[src/rtl/usb_pkt_defs.sv]
// Definitions shared by the host-bound packet framer and the receive-side parser:
// header marker bytes, the type-to-code table and the framer state encoding.
package usb_pkt_defs;

  localparam logic [7:0]  HDR_MARK_HI = 8'hFF;
  localparam logic [7:0]  HDR_MARK_LO = 8'hAA;
  localparam logic [31:0] HDR_MASK    = 32'hFF0000FF;
  localparam logic [31:0] HDR_MATCH   = {HDR_MARK_HI, 16'h0000, HDR_MARK_LO};

  typedef enum logic [2:0] {
    ST_IDLE  = 3'd0,
    ST_HDR   = 3'd1,
    ST_DATA  = 3'd2,
    ST_DRAIN = 3'd3,
    ST_GAP   = 3'd4
  } tx_state_e;

  function automatic logic tx_type_legal(input logic [2:0] t);
    return (t >= 3'd1) && (t <= 3'd5);
  endfunction

  function automatic logic [15:0] type_code16(input logic [2:0] t);
    case (t)
      3'd1:    return 16'h0000;
      3'd2:    return 16'h000A;
      3'd3:    return 16'h00AA;
      3'd4:    return 16'h0AAA;
      3'd5:    return 16'hAAAA;
      default: return 16'h0000;
    endcase
  endfunction

  function automatic logic [31:0] make_header(input logic [2:0] t);
    return {HDR_MARK_HI, type_code16(t), HDR_MARK_LO};
  endfunction

endpackage

[src/rtl/tx_skid_fifo.sv]
// Four-entry skid FIFO absorbing RAM read latency and FLAGB stalls between
// the source RAM and the FX3 write port. Head is visible combinationally.
module tx_skid_fifo #(
  parameter int WIDTH = 32
) (
  input  logic             wrclock,
  input  logic             rst_n,
  input  logic             push,
  input  logic [WIDTH-1:0] push_data,
  input  logic             pop,
  output logic [WIDTH-1:0] head,
  output logic             empty,
  output logic [2:0]       free_cnt
);

  logic [WIDTH-1:0] mem_q [4];
  logic [1:0]       wr_ptr_q, wr_ptr_d;
  logic [1:0]       rd_ptr_q, rd_ptr_d;
  logic [2:0]       count_q, count_d;
  logic             do_push;
  logic             do_pop;

  assign do_push = push && (count_q != 3'd4);
  assign do_pop  = pop && (count_q != 3'd0);

  always_comb begin
    wr_ptr_d = wr_ptr_q;
    rd_ptr_d = rd_ptr_q;
    count_d  = count_q;
    if (do_push) wr_ptr_d = wr_ptr_q + 2'd1;
    if (do_pop)  rd_ptr_d = rd_ptr_q + 2'd1;
    case ({do_push, do_pop})
      2'b10:   count_d = count_q + 3'd1;
      2'b01:   count_d = count_q - 3'd1;
      default: count_d = count_q;
    endcase
  end

  always_ff @(posedge wrclock or negedge rst_n) begin
    if (!rst_n) begin
      wr_ptr_q <= 2'd0;
      rd_ptr_q <= 2'd0;
      count_q  <= 3'd0;
    end else begin
      wr_ptr_q <= wr_ptr_d;
      rd_ptr_q <= rd_ptr_d;
      count_q  <= count_d;
    end
  end

  // Storage carries no reset; the occupancy count alone defines validity.
  always_ff @(posedge wrclock) begin
    if (do_push) mem_q[wr_ptr_q] <= push_data;
  end

  assign head     = mem_q[rd_ptr_q];
  assign empty    = (count_q == 3'd0);
  assign free_cnt = 3'd4 - count_q;

endmodule

[src/rtl/usb_tx_packer.sv]
// Host-bound framer: prefixes a typed header to a payload read from a local RAM
// and streams the packet into the FX3 slave-FIFO write port.
module usb_tx_packer
  import usb_pkt_defs::*;
#(
  parameter int WORD_W      = 32,
  parameter int ADDR_W      = 8,
  parameter int BURST_WORDS = 256,
  parameter int GAP_CYCLES  = 4
) (
  input  logic              wrclock,
  input  logic              rst_n,
  input  logic              tx_req,
  input  logic [2:0]        tx_type,
  input  logic [ADDR_W:0]   tx_len,
  output logic              tx_ack,
  output logic              src_rden,
  output logic [ADDR_W-1:0] src_addr,
  input  logic [WORD_W-1:0] src_data,
  input  logic              USB3_FLAGB,
  output logic              USB3_SLWR_N,
  output logic              USB3_PKTEND_N,
  output logic [WORD_W-1:0] USB3_DQ,
  output logic              busy,
  output logic              err_type,
  output logic              err_marker,
  output logic [15:0]       pkt_count
);

  localparam int LEN_W = ADDR_W + 1;
  localparam int CNT_W = ADDR_W + 2;
  localparam int GAP_W = $clog2(GAP_CYCLES + 1);

  tx_state_e         state_q, state_d;
  logic [2:0]        type_q, type_d;
  logic [LEN_W-1:0]  len_q, len_d;
  logic [CNT_W-1:0]  total_q, total_d;
  logic              short_q, short_d;
  logic [LEN_W-1:0]  rd_cnt_q, rd_cnt_d;
  logic [CNT_W-1:0]  wr_cnt_q, wr_cnt_d;
  logic [GAP_W-1:0]  gap_cnt_q, gap_cnt_d;
  logic [15:0]       pkt_count_q, pkt_count_d;
  logic              tx_ack_q, tx_ack_d;
  logic              err_type_q, err_type_d;
  logic              err_marker_q, err_marker_d;
  logic              busy_q, busy_d;
  logic              src_rden_q, src_rden_d;
  logic [ADDR_W-1:0] src_addr_q, src_addr_d;
  logic              rvalid_q, rvalid_d;
  logic              slwr_n_q, slwr_n_d;
  logic              pktend_n_q, pktend_n_d;
  logic [WORD_W-1:0] dq_q, dq_d;

  logic              fifo_push;
  logic [WORD_W-1:0] fifo_push_data;
  logic              fifo_pop;
  logic [WORD_W-1:0] fifo_head;
  logic              fifo_empty;
  logic [2:0]        fifo_free;
  logic [2:0]        inflight;
  logic [CNT_W-1:0]  req_total;
  logic              last_pop;
  logic              read_ok;

  // Header goes in during HDR; payload words arrive one cycle after each read.
  assign fifo_push      = (state_q == ST_HDR) || rvalid_q;
  assign fifo_push_data = (state_q == ST_HDR) ? WORD_W'(make_header(type_q)) : src_data;
  assign fifo_pop       = !fifo_empty && USB3_FLAGB;

  assign inflight  = {2'b00, src_rden_q} + {2'b00, rvalid_q};
  assign read_ok   = USB3_FLAGB && (rd_cnt_q < len_q) && (fifo_free >= inflight + 3'd2);
  assign req_total = {1'b0, tx_len} + CNT_W'(1);
  assign last_pop  = (wr_cnt_q + CNT_W'(1)) == total_q;

  tx_skid_fifo #(
    .WIDTH(WORD_W)
  ) u_skid (
    .wrclock   (wrclock),
    .rst_n     (rst_n),
    .push      (fifo_push),
    .push_data (fifo_push_data),
    .pop       (fifo_pop),
    .head      (fifo_head),
    .empty     (fifo_empty),
    .free_cnt  (fifo_free)
  );

  always_comb begin
    state_d      = state_q;
    type_d       = type_q;
    len_d        = len_q;
    total_d      = total_q;
    short_d      = short_q;
    rd_cnt_d     = rd_cnt_q;
    wr_cnt_d     = wr_cnt_q;
    gap_cnt_d    = gap_cnt_q;
    pkt_count_d  = pkt_count_q;
    tx_ack_d     = 1'b0;
    err_type_d   = 1'b0;
    err_marker_d = 1'b0;
    src_rden_d   = 1'b0;
    src_addr_d   = src_addr_q;
    rvalid_d     = src_rden_q;
    slwr_n_d     = 1'b1;
    pktend_n_d   = 1'b1;
    dq_d         = dq_q;

    // Write path runs in every state; word 0 of each packet is the header.
    if (fifo_pop) begin
      slwr_n_d = 1'b0;
      dq_d     = fifo_head;
      wr_cnt_d = wr_cnt_q + CNT_W'(1);
      if ((wr_cnt_q != '0) && ((fifo_head & WORD_W'(HDR_MASK)) == WORD_W'(HDR_MATCH)))
        err_marker_d = 1'b1;
      if (last_pop && short_q)
        pktend_n_d = 1'b0;
    end

    case (state_q)
      ST_IDLE: begin
        if (tx_req) begin
          if (tx_type_legal(tx_type)) begin
            type_d   = tx_type;
            len_d    = tx_len;
            total_d  = req_total;
            short_d  = (32'(req_total) % BURST_WORDS) != 0;
            rd_cnt_d = '0;
            wr_cnt_d = '0;
            tx_ack_d = 1'b1;
            state_d  = ST_HDR;
          end else begin
            err_type_d = 1'b1;
          end
        end
      end
      ST_HDR: begin
        src_addr_d = '0;
        state_d    = (len_q == '0) ? ST_DRAIN : ST_DATA;
      end
      ST_DATA: begin
        if (read_ok) begin
          src_rden_d = 1'b1;
          src_addr_d = rd_cnt_q[ADDR_W-1:0];
          rd_cnt_d   = rd_cnt_q + LEN_W'(1);
        end
        if (rd_cnt_d == len_q) state_d = ST_DRAIN;
      end
      ST_DRAIN: begin
        // Every word popped means the last SLWR cycle is the current one.
        if (wr_cnt_q == total_q) begin
          pkt_count_d = pkt_count_q + 16'd1;
          gap_cnt_d   = '0;
          state_d     = ST_GAP;
        end
      end
      ST_GAP: begin
        if (gap_cnt_q == GAP_W'(GAP_CYCLES - 1)) state_d = ST_IDLE;
        else gap_cnt_d = gap_cnt_q + GAP_W'(1);
      end
      default: state_d = ST_IDLE;
    endcase

    busy_d = (state_d != ST_IDLE);
  end

  always_ff @(posedge wrclock or negedge rst_n) begin
    if (!rst_n) begin
      state_q      <= ST_IDLE;
      type_q       <= 3'd0;
      len_q        <= '0;
      total_q      <= '0;
      short_q      <= 1'b0;
      rd_cnt_q     <= '0;
      wr_cnt_q     <= '0;
      gap_cnt_q    <= '0;
      pkt_count_q  <= 16'd0;
      tx_ack_q     <= 1'b0;
      err_type_q   <= 1'b0;
      err_marker_q <= 1'b0;
      busy_q       <= 1'b0;
      src_rden_q   <= 1'b0;
      src_addr_q   <= '0;
      rvalid_q     <= 1'b0;
      slwr_n_q     <= 1'b1;
      pktend_n_q   <= 1'b1;
      dq_q         <= '0;
    end else begin
      state_q      <= state_d;
      type_q       <= type_d;
      len_q        <= len_d;
      total_q      <= total_d;
      short_q      <= short_d;
      rd_cnt_q     <= rd_cnt_d;
      wr_cnt_q     <= wr_cnt_d;
      gap_cnt_q    <= gap_cnt_d;
      pkt_count_q  <= pkt_count_d;
      tx_ack_q     <= tx_ack_d;
      err_type_q   <= err_type_d;
      err_marker_q <= err_marker_d;
      busy_q       <= busy_d;
      src_rden_q   <= src_rden_d;
      src_addr_q   <= src_addr_d;
      rvalid_q     <= rvalid_d;
      slwr_n_q     <= slwr_n_d;
      pktend_n_q   <= pktend_n_d;
      dq_q         <= dq_d;
    end
  end

  assign tx_ack        = tx_ack_q;
  assign src_rden      = src_rden_q;
  assign src_addr      = src_addr_q;
  assign USB3_SLWR_N   = slwr_n_q;
  assign USB3_PKTEND_N = pktend_n_q;
  assign USB3_DQ       = dq_q;
  assign busy          = busy_q;
  assign err_type      = err_type_q;
  assign err_marker    = err_marker_q;
  assign pkt_count     = pkt_count_q;

endmodule

[config.mk]
export PLATFORM = ihp-sg13g2
export DESIGN_NAME = usb_tx_packer
export DESIGN_NICKNAME = d
export VERILOG_FILES = /design/src/rtl/usb_pkt_defs.sv /design/src/rtl/tx_skid_fifo.sv /design/src/rtl/usb_tx_packer.sv
export SDC_FILE = /design/constraint.sdc
export NUM_CORES = 1
export LEC_CHECK = 0
export CORE_ASPECT_RATIO = 0.6
export CORE_MARGIN = 24
export CORE_UTILIZATION = 45
export CTS_CLUSTER_DIAMETER = 60
export DETAILED_ROUTE_END_ITERATION = 6
export DONT_BUFFER_PORTS = 1
export GPL_TIMING_DRIVEN = 0
export HOLD_SLACK_MARGIN = 0.05
export SLEW_MARGIN = 20
export SYNTH_ARGS = -nofsm -noshare
export SYNTH_HDL_FRONTEND = slang
export SYNTH_SLANG_ARGS = --single-unit
[constraint.sdc]
create_clock -name wrclock -period 4.3 [get_ports wrclock]
set_input_delay 0.43 -clock wrclock [delete_from_list [all_inputs] [get_ports wrclock]]
set_output_delay 0.43 -clock wrclock [all_outputs]
set_load 0.005 [all_outputs]
# Yosys cells after proc, flatten, opt, wreduce, memory -nomap -nowiden
# Memory sizes are Yosys's and may differ from the RTL's.
# Index checks and enable logic that the tools add are counted.
[op_classes]
n_addsub = 12
order_cmp = 4
eq_ne = 21
muxes = 39
n_reduce_logical = 26
[ops]
columns = ["operator", "count"]
rows = [
  ["$pmux W16 S4", 1],
  ["$mux W10", 4],
  ["$mux W9", 4],
  ["$mux W32", 1],
  ["$reduce_bool A32 Y1", 1],
  ["$mux W3", 7],
  ["$eq A10 B10 Y1", 2],
  ["$pmux W9 S2", 1],
  ["$add A16 B1 Y16 const B", 1],
  ["$eq A16 B16 Y1 const B", 1],
  ["$mux W1", 16],
  ["$pmux W8 S2", 1],
  ["$eq A3 B2 Y1 const B", 5],
  ["$pmux W3 S5", 1],
  ["$pmux W3 S2", 2],
  ["$add A10 B1 Y10 const B", 1],
  ["$add A9 B1 Y10 const B", 1],
  ["$ne A2 B2 Y1 const B", 5],
  ["$reduce_bool A10 Y1", 1],
  ["$add A9 B1 Y9 const B", 1],
  ["$eq A3 B3 Y1 const B", 3],
  ["$eq A9 B9 Y1", 1],
  ["$logic_not A9 Y1", 1],
  ["$lt A9 B9 Y1", 1],
  ["22 further kinds", 39],
]
[totals]
regBits = 119
ramBits = 128
in_bits = 48
out_inout_bits = 63
mem_count = 1
[memory_table]
columns = ["memory", "words", "width", "read_ports", "rd_ports_with_merged_regs", "write_ports", "line", "rtl"]
rows = [
  ["u_skid.mem_q", 4, 32, 1, 0, 1, "tx_skid_fifo.sv:16", "logic [WIDTH-1:0] mem_q [4];"],
]

# Logic depth before layout (Yosys ltp)
# Gate-level depths: netlist (run 1).
[depth]
ltp_word = 10
ltp_mapped = 11
ltp_nobuf = 8

# Modules after synthesis
# From an unflattened synthesis (run 1), not the netlist that was laid out.
[unflattened]
hier_cells = 953
hier_area_um2 = 21828.9
[by_module_without_submodules]
columns = ["module", "n_inst", "cells_each", "area_each_um2", "seq_area_each_um2"]
rows = [
  ["tx_skid_fifo", 1, 365, 11358.1, 6613.5],
  ["usb_tx_packer", 1, 588, 10470.8, 5486.7],
]

# Least setup slack after synthesis (run 1)
# OpenSTA, ideal clock, no wires.
[synth_path]
kind = "register -> register"
start = "reg wr_cnt_q[8]"
end = "reg pkt_count_q[15] (netlist: pkt_count[15])"
arrival_ns = 1.551
slack_ns = 2.627
stages_incl_launch_ff = 10
synth_period_minus_slack_ns = 1.673
cell_sequence = "dfrbpq_1 > buf_8 > xnor2_1 > nand4_1 > nor4_2 > nand4_1 > nor3_2 > and3_2 > nand3_1 > xnor2_1"
[synth_via]
elab_chain_cells = 2
[synth_rtl]
columns = ["element", "line", "rtl"]
rows = [
  ["start, declared", "usb_tx_packer.sv:40", "logic [CNT_W-1:0] wr_cnt_q, wr_cnt_d;"],
  ["start signal, assigned", "usb_tx_packer.sv:194", "wr_cnt_q <= wr_cnt_d;"],
  ["$eq A10 B10 Y1", "usb_tx_packer.sv:150", "if (wr_cnt_q == total_q) begin"],
  ["$reduce_and A2 Y1 (no line)", "--", ""],
  ["end signal, assigned", "usb_tx_packer.sv:196", "pkt_count_q <= pkt_count_d;"],
  ["end, declared", "usb_tx_packer.sv:42", "logic [15:0] pkt_count_q, pkt_count_d;"],
]
# Every way passes these cells.
# A chain may end at the register's enable or synchronous reset.

# Final worst setup path (run 1)
# Same ends and word-level chain as after synthesis.

==> metrics, run 1 <==
Clock Latency Late Sink=roughly 0.29 ns; max-fanout violation count=0; Design Area, Final=23730 um^2; Reg clk slew, reported paths=0.03 ns; total power=a little under 9000 uW; Slew headroom=about four fifths; synthesized area per cell=just under 20 um^2; count of input and output buffers=0; Die Wd=325.1 um; core area=around 45000 um^2; critical path's largest stage delay=0.41 ns; Layout area overhead=14.46%; most common cell after layout, fill and taps aside=dfrbpq_1; post-synthesis sequential area ratio=58.37%; Avg WL per Cell=33.24 um; Max Cap Viol=0; capturing point of the worst reg2reg path=pkt_count[15]; Clock Path Buffers=3; routed vias/inst=6.172; Fin Clk Skew=0.008994 ns; starting density of the core=46.05%; Hold Buf Count CTS=0; Metal3 routed WL=22.83 mm; Syn Std Cell Area=20730 um^2; CP cell instances=buf_8 -> xnor2_1 -> nand4_1 -> nor4_2 -> nand4_1 -> nor3_2 -> and3_2 -> nand3_1 -> xnor2_1; H-tree depth=3; Reg2Reg Depth=9; Hold Startpoint=tx_len[0]; type of the worst min-delay path=input pin to flip-flop; DRT Pass-1 Iters=4; CTS Buf Count=41; CP bufs+invs=1; via count=just under 8000; Top delay family on crit path=simple AND/OR/NAND/NOR gates; hold worst-path end=total_q[0]; DIE HEIGHT=214.3 um; 1st-iter DRT viols=slightly below 300; post-layout min period=2.153 ns; final core occ=52.71%; Least-Margin Pin Slew=0.5203 ns; CTS tree=built; count of synthesis-stage warnings from yosys=1; Final HPWL DP=around 33 mm; worst reg2reg path startpoint=wr_cnt_q[8]; Min Hold Slack=roughly 0.23 ns; Fin. Hold Viols=0; WL Metal2=19.67 mm; WS Path Type=flip-flop to flip-flop; vias in the first global route=8575; commonest cells after routing, fill and taps aside=247 x dfrbpq_1, 161 x nand2_1, 159 x o21ai_1; CP startpoint kind=flip-flop; Hold Path Depth=1; row count=43; RSZ-0062 raised after global routing=false; WP data required=4.47 ns; GR Overflow Total=0; largest net degree at the start of global routing=120; final WL=42.85 mm; Post-Place Cell Area=22020 um^2; CTS-repair resized insts=0; Ant. Diodes=0; root buffer cell=buf_8; worst-path maximum fanout=6; I/O Pins=about 110; Slew Limit Fails=0; Pwr Density=373.1 nW/um^2; initial antenna violation count=0; share of layout cells above drive strength 1=4.112%; GRT Resource Usage Total=8.033%; total negative slack=0 ns; # fillers=2442; Die Area=69650 um^2; Worst Setup End Kind=flip-flop; f_max=~460 MHz; Routed Antenna Nets=0; n_taps=0; fin nets=1336; Residual DRC=0; postcts setup bufs=0; clock sink count=roughly 250; # setup viols final=0; GPL Wtd Cong=0.5173; Yosys reg bits=247; peak supply drop=roughly 0.0045 V; Metal4 wire len=350 um; CP max stage cell=nor4_2; Lkg Pwr=1.476 uW; outcome=completed; post-synth cell types=34; Reg2Reg Setup Slack=2.15 ns; arrival time of the worst setup path=about 2.3 ns; first-pass GRT wire length=64.25 mm; Tcrit/Tclk final=between 50% and 60%; Mapped Cells=1067
-- how the worst max path moves through the flow --
stage          slack, ns        start             to  cells after the start
2_1_floorplan       2.63  wr_cnt_q[8]  pkt_count[15]                      9
3_3_place_gp        2.19  wr_cnt_q[8]  pkt_count[15]                      9
3_5_place_dp        2.12  wr_cnt_q[8]  pkt_count[15]                      9
4_1_cts             2.12  wr_cnt_q[8]  pkt_count[15]                      9
5_1_grt             1.91  wr_cnt_q[8]  pkt_count[15]                      9
6_report            2.15  wr_cnt_q[8]  pkt_count[15]                      9
-- area by class of cell --
type,count,area (um^2),share of cell area [%]
Buffer,79,618.7,2.607
Clock buffer,42,1687,7.111
Clock inverter,2,18.14,0.07646
Inverter,33,179.6,0.7570
Multi-Input combinational cell,707,7826,32.98
Sequential cell,247,12100,50.99
Tie cell,128,929.0,3.915
Timing Repair Buffer,51,370.1,1.560
-- routing by layer --
metal	global-route usage [%]	vias to the layer above	share of wire [%]
Metal4	0	0	0.82
Metal5	0	-	0
Metal2	16.47	3695	46
Metal1	-	4203	-
Metal3	15.66	58	53
-- power breakdown --
group          switching, uW  total, uW  internal, uW
clock network            674       1930          1250
registers                366       4760          4390
logic                   1170       2170           990
total                   2210       8850          6640
-- state kept, by name, summed over array words and instances (netlist names), 3 cells and up --
name and count:
type_q 3, state_q 3, rd_cnt_q 9, USB3_DQ 32, total_q 10, pkt_count 16, src_addr 8, u_skid.mem_q 128
u_skid.count_q 3, gap_cnt_q 3, wr_cnt_q 10, len_q 9
-- synthesized netlist by cell type --
cell type  number  share of area, %
a21o_1          3              0.18
a21oi_1        38               1.7
a221oi_1        3              0.21
a22oi_1         4              0.21
and2_1          8              0.35
and3_1          7              0.43
and3_2          1             0.061
and4_1          5              0.35
buf_1          73               2.6
buf_2           3              0.13
buf_4           1             0.070
buf_8           2              0.23
dfrbpq_1      247                58
inv_1          33              0.87
mux2_1         46               4.0
mux4_1         32               5.9
nand2_1       161               5.6
nand2b_1       20              0.88
nand3_1        29               1.3
nand3b_1        6              0.37
nand4_1        14              0.74
nor2_1         78               2.7
nor2b_1        10              0.44
nor3_1         11              0.48
nor3_2          1             0.079
nor4_1          6              0.32
nor4_2          1              0.11
o21ai_1       159               7.0
or2_1           3              0.13
or3_1           1             0.061
or4_1           1             0.070
tiehi           1             0.035
xnor2_1        36               2.5
xor2_1         23               1.6
-- metrics by stage --
stage | std cells | worst slack, ns
6_report | 1289 | 2.147
5_1_grt | 1289 | 1.905
4_1_cts | 1289 | 2.123
3_5_place_dp | 1245 | 2.118
3_3_place_gp | 1194 | 2.187
2_1_floorplan | 1194 | 2.627
-- cell families (layout without fill, tap and decap cells) --
family | count (synthesis) | in the layout | synth area share [%]
xor+xnor | 59 | 59 | 4.131
mux | 78 | 78 | 9.907
simple gates | 363 | 363 | 14.48
other cells | 1 | 128 | 0.03501
compound gates | 207 | 207 | 9.224
buf+inv | 112 | 207 | 3.851
flops | 247 | 247 | 58.37
No activity file was read; power rests on OpenSTA's default activity.
==> inputs of run 2 (changes only) <==
- clock period: 4.3 -> 1.8 ns (I/O delays scaled with it)
==> run 2 against run 1 <==
Count of clock-buffer cells in the layout stayed put; register-to-register slack worse by 2.1 ns; core utilization increased by 1.8 points; routed wire length is 2.0% higher; design area grew 3.5%; die area is the same; clock power grew 140%; non-clock buffer count up 44; worst hold slack worse by 0.21 ns; clock skew about the same; cell count is 3.4% higher; sequential power grew 140%; critical endpoint unchanged.
==> metrics, run 2 (synthesized netlist as in run 1, its figures left out) <==
peak supply drop=0.01158 V; max FFs per register=128; WP data required=1.97 ns; share of layout cells above drive strength 1=~8.8%; Die Area=around 70000 um^2; first-pass GRT wire length=65.42 mm; DRT Pass-1 Iters=6; Clock Latency Late Sink=0.30 ns; Crit. Startpoint=wr_cnt_q[8]; Slew Limit Fails=0; largest net degree at the start of global routing=120; routed vias/inst=6.149; Ant. Diodes=0; Tcrit/Tclk final=96.43%; Fin. Hold Viols=0; Least-Margin Pin Slew=0.3904 ns; row count=43; Metal4 wire len=487 um; fin nets=1380; critical path's largest stage delay=0.19 ns; CP max stage cell=nand4_1; Residual DRC=0; RSZ-0062 raised after global routing=true; Final HPWL DP=around 33 mm; f_max=roughly 580 MHz; commonest cells after routing, fill and taps aside=242 x dfrbpq_1, 160 x nand2_1, 159 x o21ai_1; 1st-iter DRT viols=300; starting density of the core=46.05%; CTS tree=built; worst reg2reg path startpoint=wr_cnt_q[8]; WS Path Type=flip-flop to flip-flop; most common cell after layout, fill and taps aside=dfrbpq_1; CP startpoint kind=flip-flop; Clock Path Buffers=3; arrival time of the worst setup path=1.91 ns; total negative slack=0 ns; final WL=43.69 mm; Reg clk slew, reported paths=0.03 ns; DIE HEIGHT=214.3 um; post-layout min period=1.736 ns; Fin Clk Skew=roughly 0.0095 ns; n_taps=0; core area=between 40000 and 50000 um^2; WL Metal2=20.02 mm; GRT Resource Usage Total=8.171%; Lkg Pwr=1.444 uW; Slew headroom=84.43%; GR Overflow Total=0; Metal3 routed WL=23.18 mm; CTS Buf Count=41; total power=around 21000 uW; initial antenna violation count=0; Largest Register=u_skid.mem_q; Worst Setup End Kind=flip-flop; I/O Pins=roughly 110; H-tree depth=3; Routed Antenna Nets=0; count of input and output buffers=0; via count=8196; Die Wd=approximately 330 um; root buffer cell=buf_8; type of the worst min-delay path=input pin to asynchronous set/reset pin; clock sink count=between 200 and 250; outcome=completed; vias in the first global route=between 8000 and 9000; Layout area overhead=18.45%; max-fanout violation count=0; CP cell instances=buf_8 -> xnor2_1 -> nand4_1 -> buf_4 -> nor4_2 -> buf_2 -> nand4_1 -> nor3_2 -> and3_2 -> nand3_1 -> xnor2_1; Max Cap Viol=0; # setup viols final=0; Pwr Density=just under 900 nW/um^2; worst-path maximum fanout=5; GPL Wtd Cong=0.5173; uppermost layer routed=Metal5; Avg WL per Cell=32.78 um
run 2: cell count changes in the layout (fill, tap and decap cells not counted), sizes merged:
cell,change
buf,+21
dlygate4sd3,+23
run 2: cell type report:
| type | instances | area [um^2] |
|---|---|---|
| fillers | 2377 | 20460 |
| clock buffers | 42 | 1687 |
| flip-flops and latches | 247 | 12110 |
| inverters | 33 | 183.3 |
| plain buffers | 73 | 593.3 |
| clock inverters | 2 | 18.14 |
| tie cells | 128 | 929.0 |
| repair buffers | 101 | 1178 |
| multi-input cells | 707 | 7858 |
run 2: what timing repair did:
action,CTS,global route
gates resized for setup,40,46
setup endpoints to repair,146,156
pin swaps,8,13
gates cloned,0,0
hold buffers,23,0
setup buffers,6,21
endpoints found under the hold margin,52,0
run 2: critical path, delay by kind of cell (launching register included):
kind | cells | cell delay, ns
and+or+nand+nor | 6 | 0.88
buffers and inverters | 3 | 0.33
xor gates and xnor gates | 2 | 0.24
DFF | 1 | 0.18
run 2: final timing paths:
check                                end  slack, ns  depth (start not counted)
max                        pkt_count[15]       0.06                         11
min in group wrclock           type_q[2]       0.08                          3
max in group asynchronous    USB3_DQ[18]       1.70                          0
min reg2reg                     rvalid_q       0.26                          0
max reg2reg                pkt_count[15]       0.06                         11
min                           total_q[7]       0.02                          0
run 2: per-layer routing:
metal	GRT usage (%)	up-vias
Metal1	-	4283
Metal2	16.85	3825
Metal3	15.86	86
Metal4	0	2
Metal5	0	-
run 2: power by group:
group	switching, uW	internal, uW
clock	1610	2990
sequential	944	10500
combinational	2810	2570
total	5370	16100
run 2: per-stage QoR:
stage	utilization [%]	instances	hold slack (ns)	setup WS [ns]	area (um^2)
6_report	54.55	1333	0.01927	0.06423	24560
5_1_grt	54.55	1333	0.05813	-0.08072	24560
4_1_cts	53.87	1317	0.05028	0.0004066	24250
3_5_place_dp	48.92	1245	0.2575	-0.3819	22020
3_3_place_gp	48.10	1194	0.2638	-0.3134	21650
2_1_floorplan	-	1194	0.2098	0.1269	21650
==> inputs of run 3 (changes only) <==
- CELL_PAD_IN_SITES_DETAIL_PLACEMENT: not set -> 2
- CELL_PAD_IN_SITES_GLOBAL_PLACEMENT: not set -> 2
- CORE_UTILIZATION: 45 -> 39
- MAX_ROUTING_LAYER: not set -> Metal4
- PLACE_DENSITY_LB_ADDON: not set -> 0.1
==> run 3 against run 2 <==
Design area increased by 1.8%; first-iteration DRC count shrank 23%; count of clock-buffer cells in the layout grew 8; critical path depth grew 2; sequential share of layout area is 0.88 points lower; combinational power grew 4.5%; routed wire length up 20%; cell count about the same; critical path type unchanged; critical endpoint is now u_skid.mem_q[1][26].
==> metrics, run 3 (synthesized netlist as in run 1, its figures left out) <==
Slew Limit Fails=0; starting density of the core=roughly 40%; DRT Pass-1 Iters=4; Reg clk slew, reported paths=0.02 ns; vias in the first global route=between 9000 and 10000; Pwr Density=919.8 nW/um^2; Tcrit/Tclk final=95.66%; fin nets=1366; first-pass GRT wire length=76.97 mm; # setup viols final=0; 1st-iter DRT viols=231; max-fanout violation count=0; count of input and output buffers=0; core area=roughly 52000 um^2; post-layout min period=1.722 ns; worst-path maximum fanout=8; GPL Wtd Cong=0.5866; Largest Register=u_skid.mem_q; via count=8261; CTS tree=built; post-route setup slack=0.07812 ns; Residual DRC=0; Worst Setup End Kind=flip-flop; I/O Pins=111; WP data required=1.93 ns; f_max=580.8 MHz; n_taps=0; Clock Path Buffers=3; GR Overflow Total=0; final core occ=48.33%; clock sink count=247; Avg WL per Cell=39.34 um; Fin. Hold Viols=0; routed vias/inst=6.202; WL Metal2=between 20 and 25 mm; largest net degree at the start of global routing=120; Ant. Diodes=0; uppermost layer routed=Metal4; Routed Antenna Nets=0; WS Path Type=flip-flop to flip-flop; H-tree depth=3; initial antenna violation count=0; Metal4 wire len=68 um; # fillers=~3100; Fin Clk Skew=approximately 0.0077 ns; Final HPWL DP=~40 mm; Die Wd=about 350 um; Metal3 routed WL=27.95 mm; commonest cells after routing, fill and taps aside=241 x dfrbpq_1, 160 x nand2_1, 159 x o21ai_1; root buffer cell=buf_16; Slew headroom=85.24%; outcome=completed; max FFs per register=128; CP startpoint kind=flip-flop; share of layout cells above drive strength 1=10.74%; final WL=approximately 52 mm; total power=23000 uW; Least-Margin Pin Slew=roughly 0.37 ns; Max Cap Viol=0; arrival time of the worst setup path=1.85 ns; GRT Resource Usage Total=12.08%; DIE HEIGHT=226.6 um; dpl ws=-0.5109 ns; Lkg Pwr=1.819 uW; Die Area=78320 um^2; Layout area overhead=20.63%; most common cell after layout, fill and taps aside=dfrbpq_1; CTS Buf Count=42; Clock Latency Late Sink=0.27 ns; type of the worst min-delay path=input pin to asynchronous set/reset pin; Min Hold Slack=0.03832 ns; row count=46; peak supply drop=~0.017 V
## run 3: changes by cell type in the layout (fill, tap and decap cells not counted), moves of 3 or more
cell and change:
buf_16 +17, buf_1 -21, inv_2 +3, buf_8 -9, inv_1 +3, buf_2 +11
dlygate4sd3_1 -8, buf_4 +3
## run 3: through the flow
stage | instances | setup TNS [ns] | cell area [um^2]
final | 1332 | 0 | 25010
after global routing | 1332 | -0.06733 | 25010
after CTS | 1324 | 0 | 24790
after detailed placement | 1245 | -48.00 | 22020
after global placement | 1194 | -10.56 | 21650
after floorplan | 1194 | 0 | 21650
## run 3: timing repair
item | 4_1_cts | 5_1_grt
endpoints found under the hold margin | 19 | 0
setup endpoints to repair | 184 | 147
setup buffers | 8 | 16
hold buffers | 15 | 0
gates resized for setup | 67 | 42
pin swaps | 5 | 13
## run 3: per-layer routing
metal / track usage, % / vias to the layer above
Metal1: - / 4270
Metal2: 17.94 / 3974
Metal3: 16.93 / 17
Metal4: 0 / 0
Metal5: - / -
## run 3: area by class of cell
cell class / instances / area (um^2) / share of cell area (%)
Clock inverter: 8 / 54.43 / 0.2177
Multi-Input combinational cell: 707 / 7851 / 31.39
Buffer: 69 / 582.4 / 2.329
Tie cell: 128 / 929.0 / 3.715
Sequential cell: 247 / 12110 / 48.43
Inverter: 33 / 185.1 / 0.7400
Timing Repair Buffer: 90 / 1049 / 4.194
Clock buffer: 50 / 2246 / 8.982
## run 3: critical path, cell delays in order (launching register included)
cell      delay, ns
dfrbpq_1       0.22
nor2b_2        0.14
nand2b_1       0.10
nand2b_1       0.06
o21ai_1        0.06
buf_2          0.09
buf_4          0.10
or3_1          0.13
buf_1          0.07
buf_2          0.11
buf_8          0.10
buf_2          0.12
buf_4          0.14
o21ai_1        0.13
## run 3: worst paths after layout
kind                       startpoint                  end  slack [ns]  cells past startpoint
hold / removal                  rst_n           USB3_DQ[7]        0.04                      0
hold reg to reg              src_rden             rvalid_q        0.27                      0
setup / recovery           state_q[0]  u_skid.mem_q[1][26]        0.08                     13
min in group wrclock        tx_len[1]           total_q[1]        0.08                      2
max in group asynchronous       rst_n         pkt_count[3]        1.62                      0
setup reg to reg           state_q[0]  u_skid.mem_q[1][26]        0.08                     13
## run 3: report_power, final
part | total, uW | switching [uW] | internal, uW
clock | 5880 | 1870 | 4020
sequential | 11500 | 983 | 10500
combinational | 5620 | 3030 | 2590
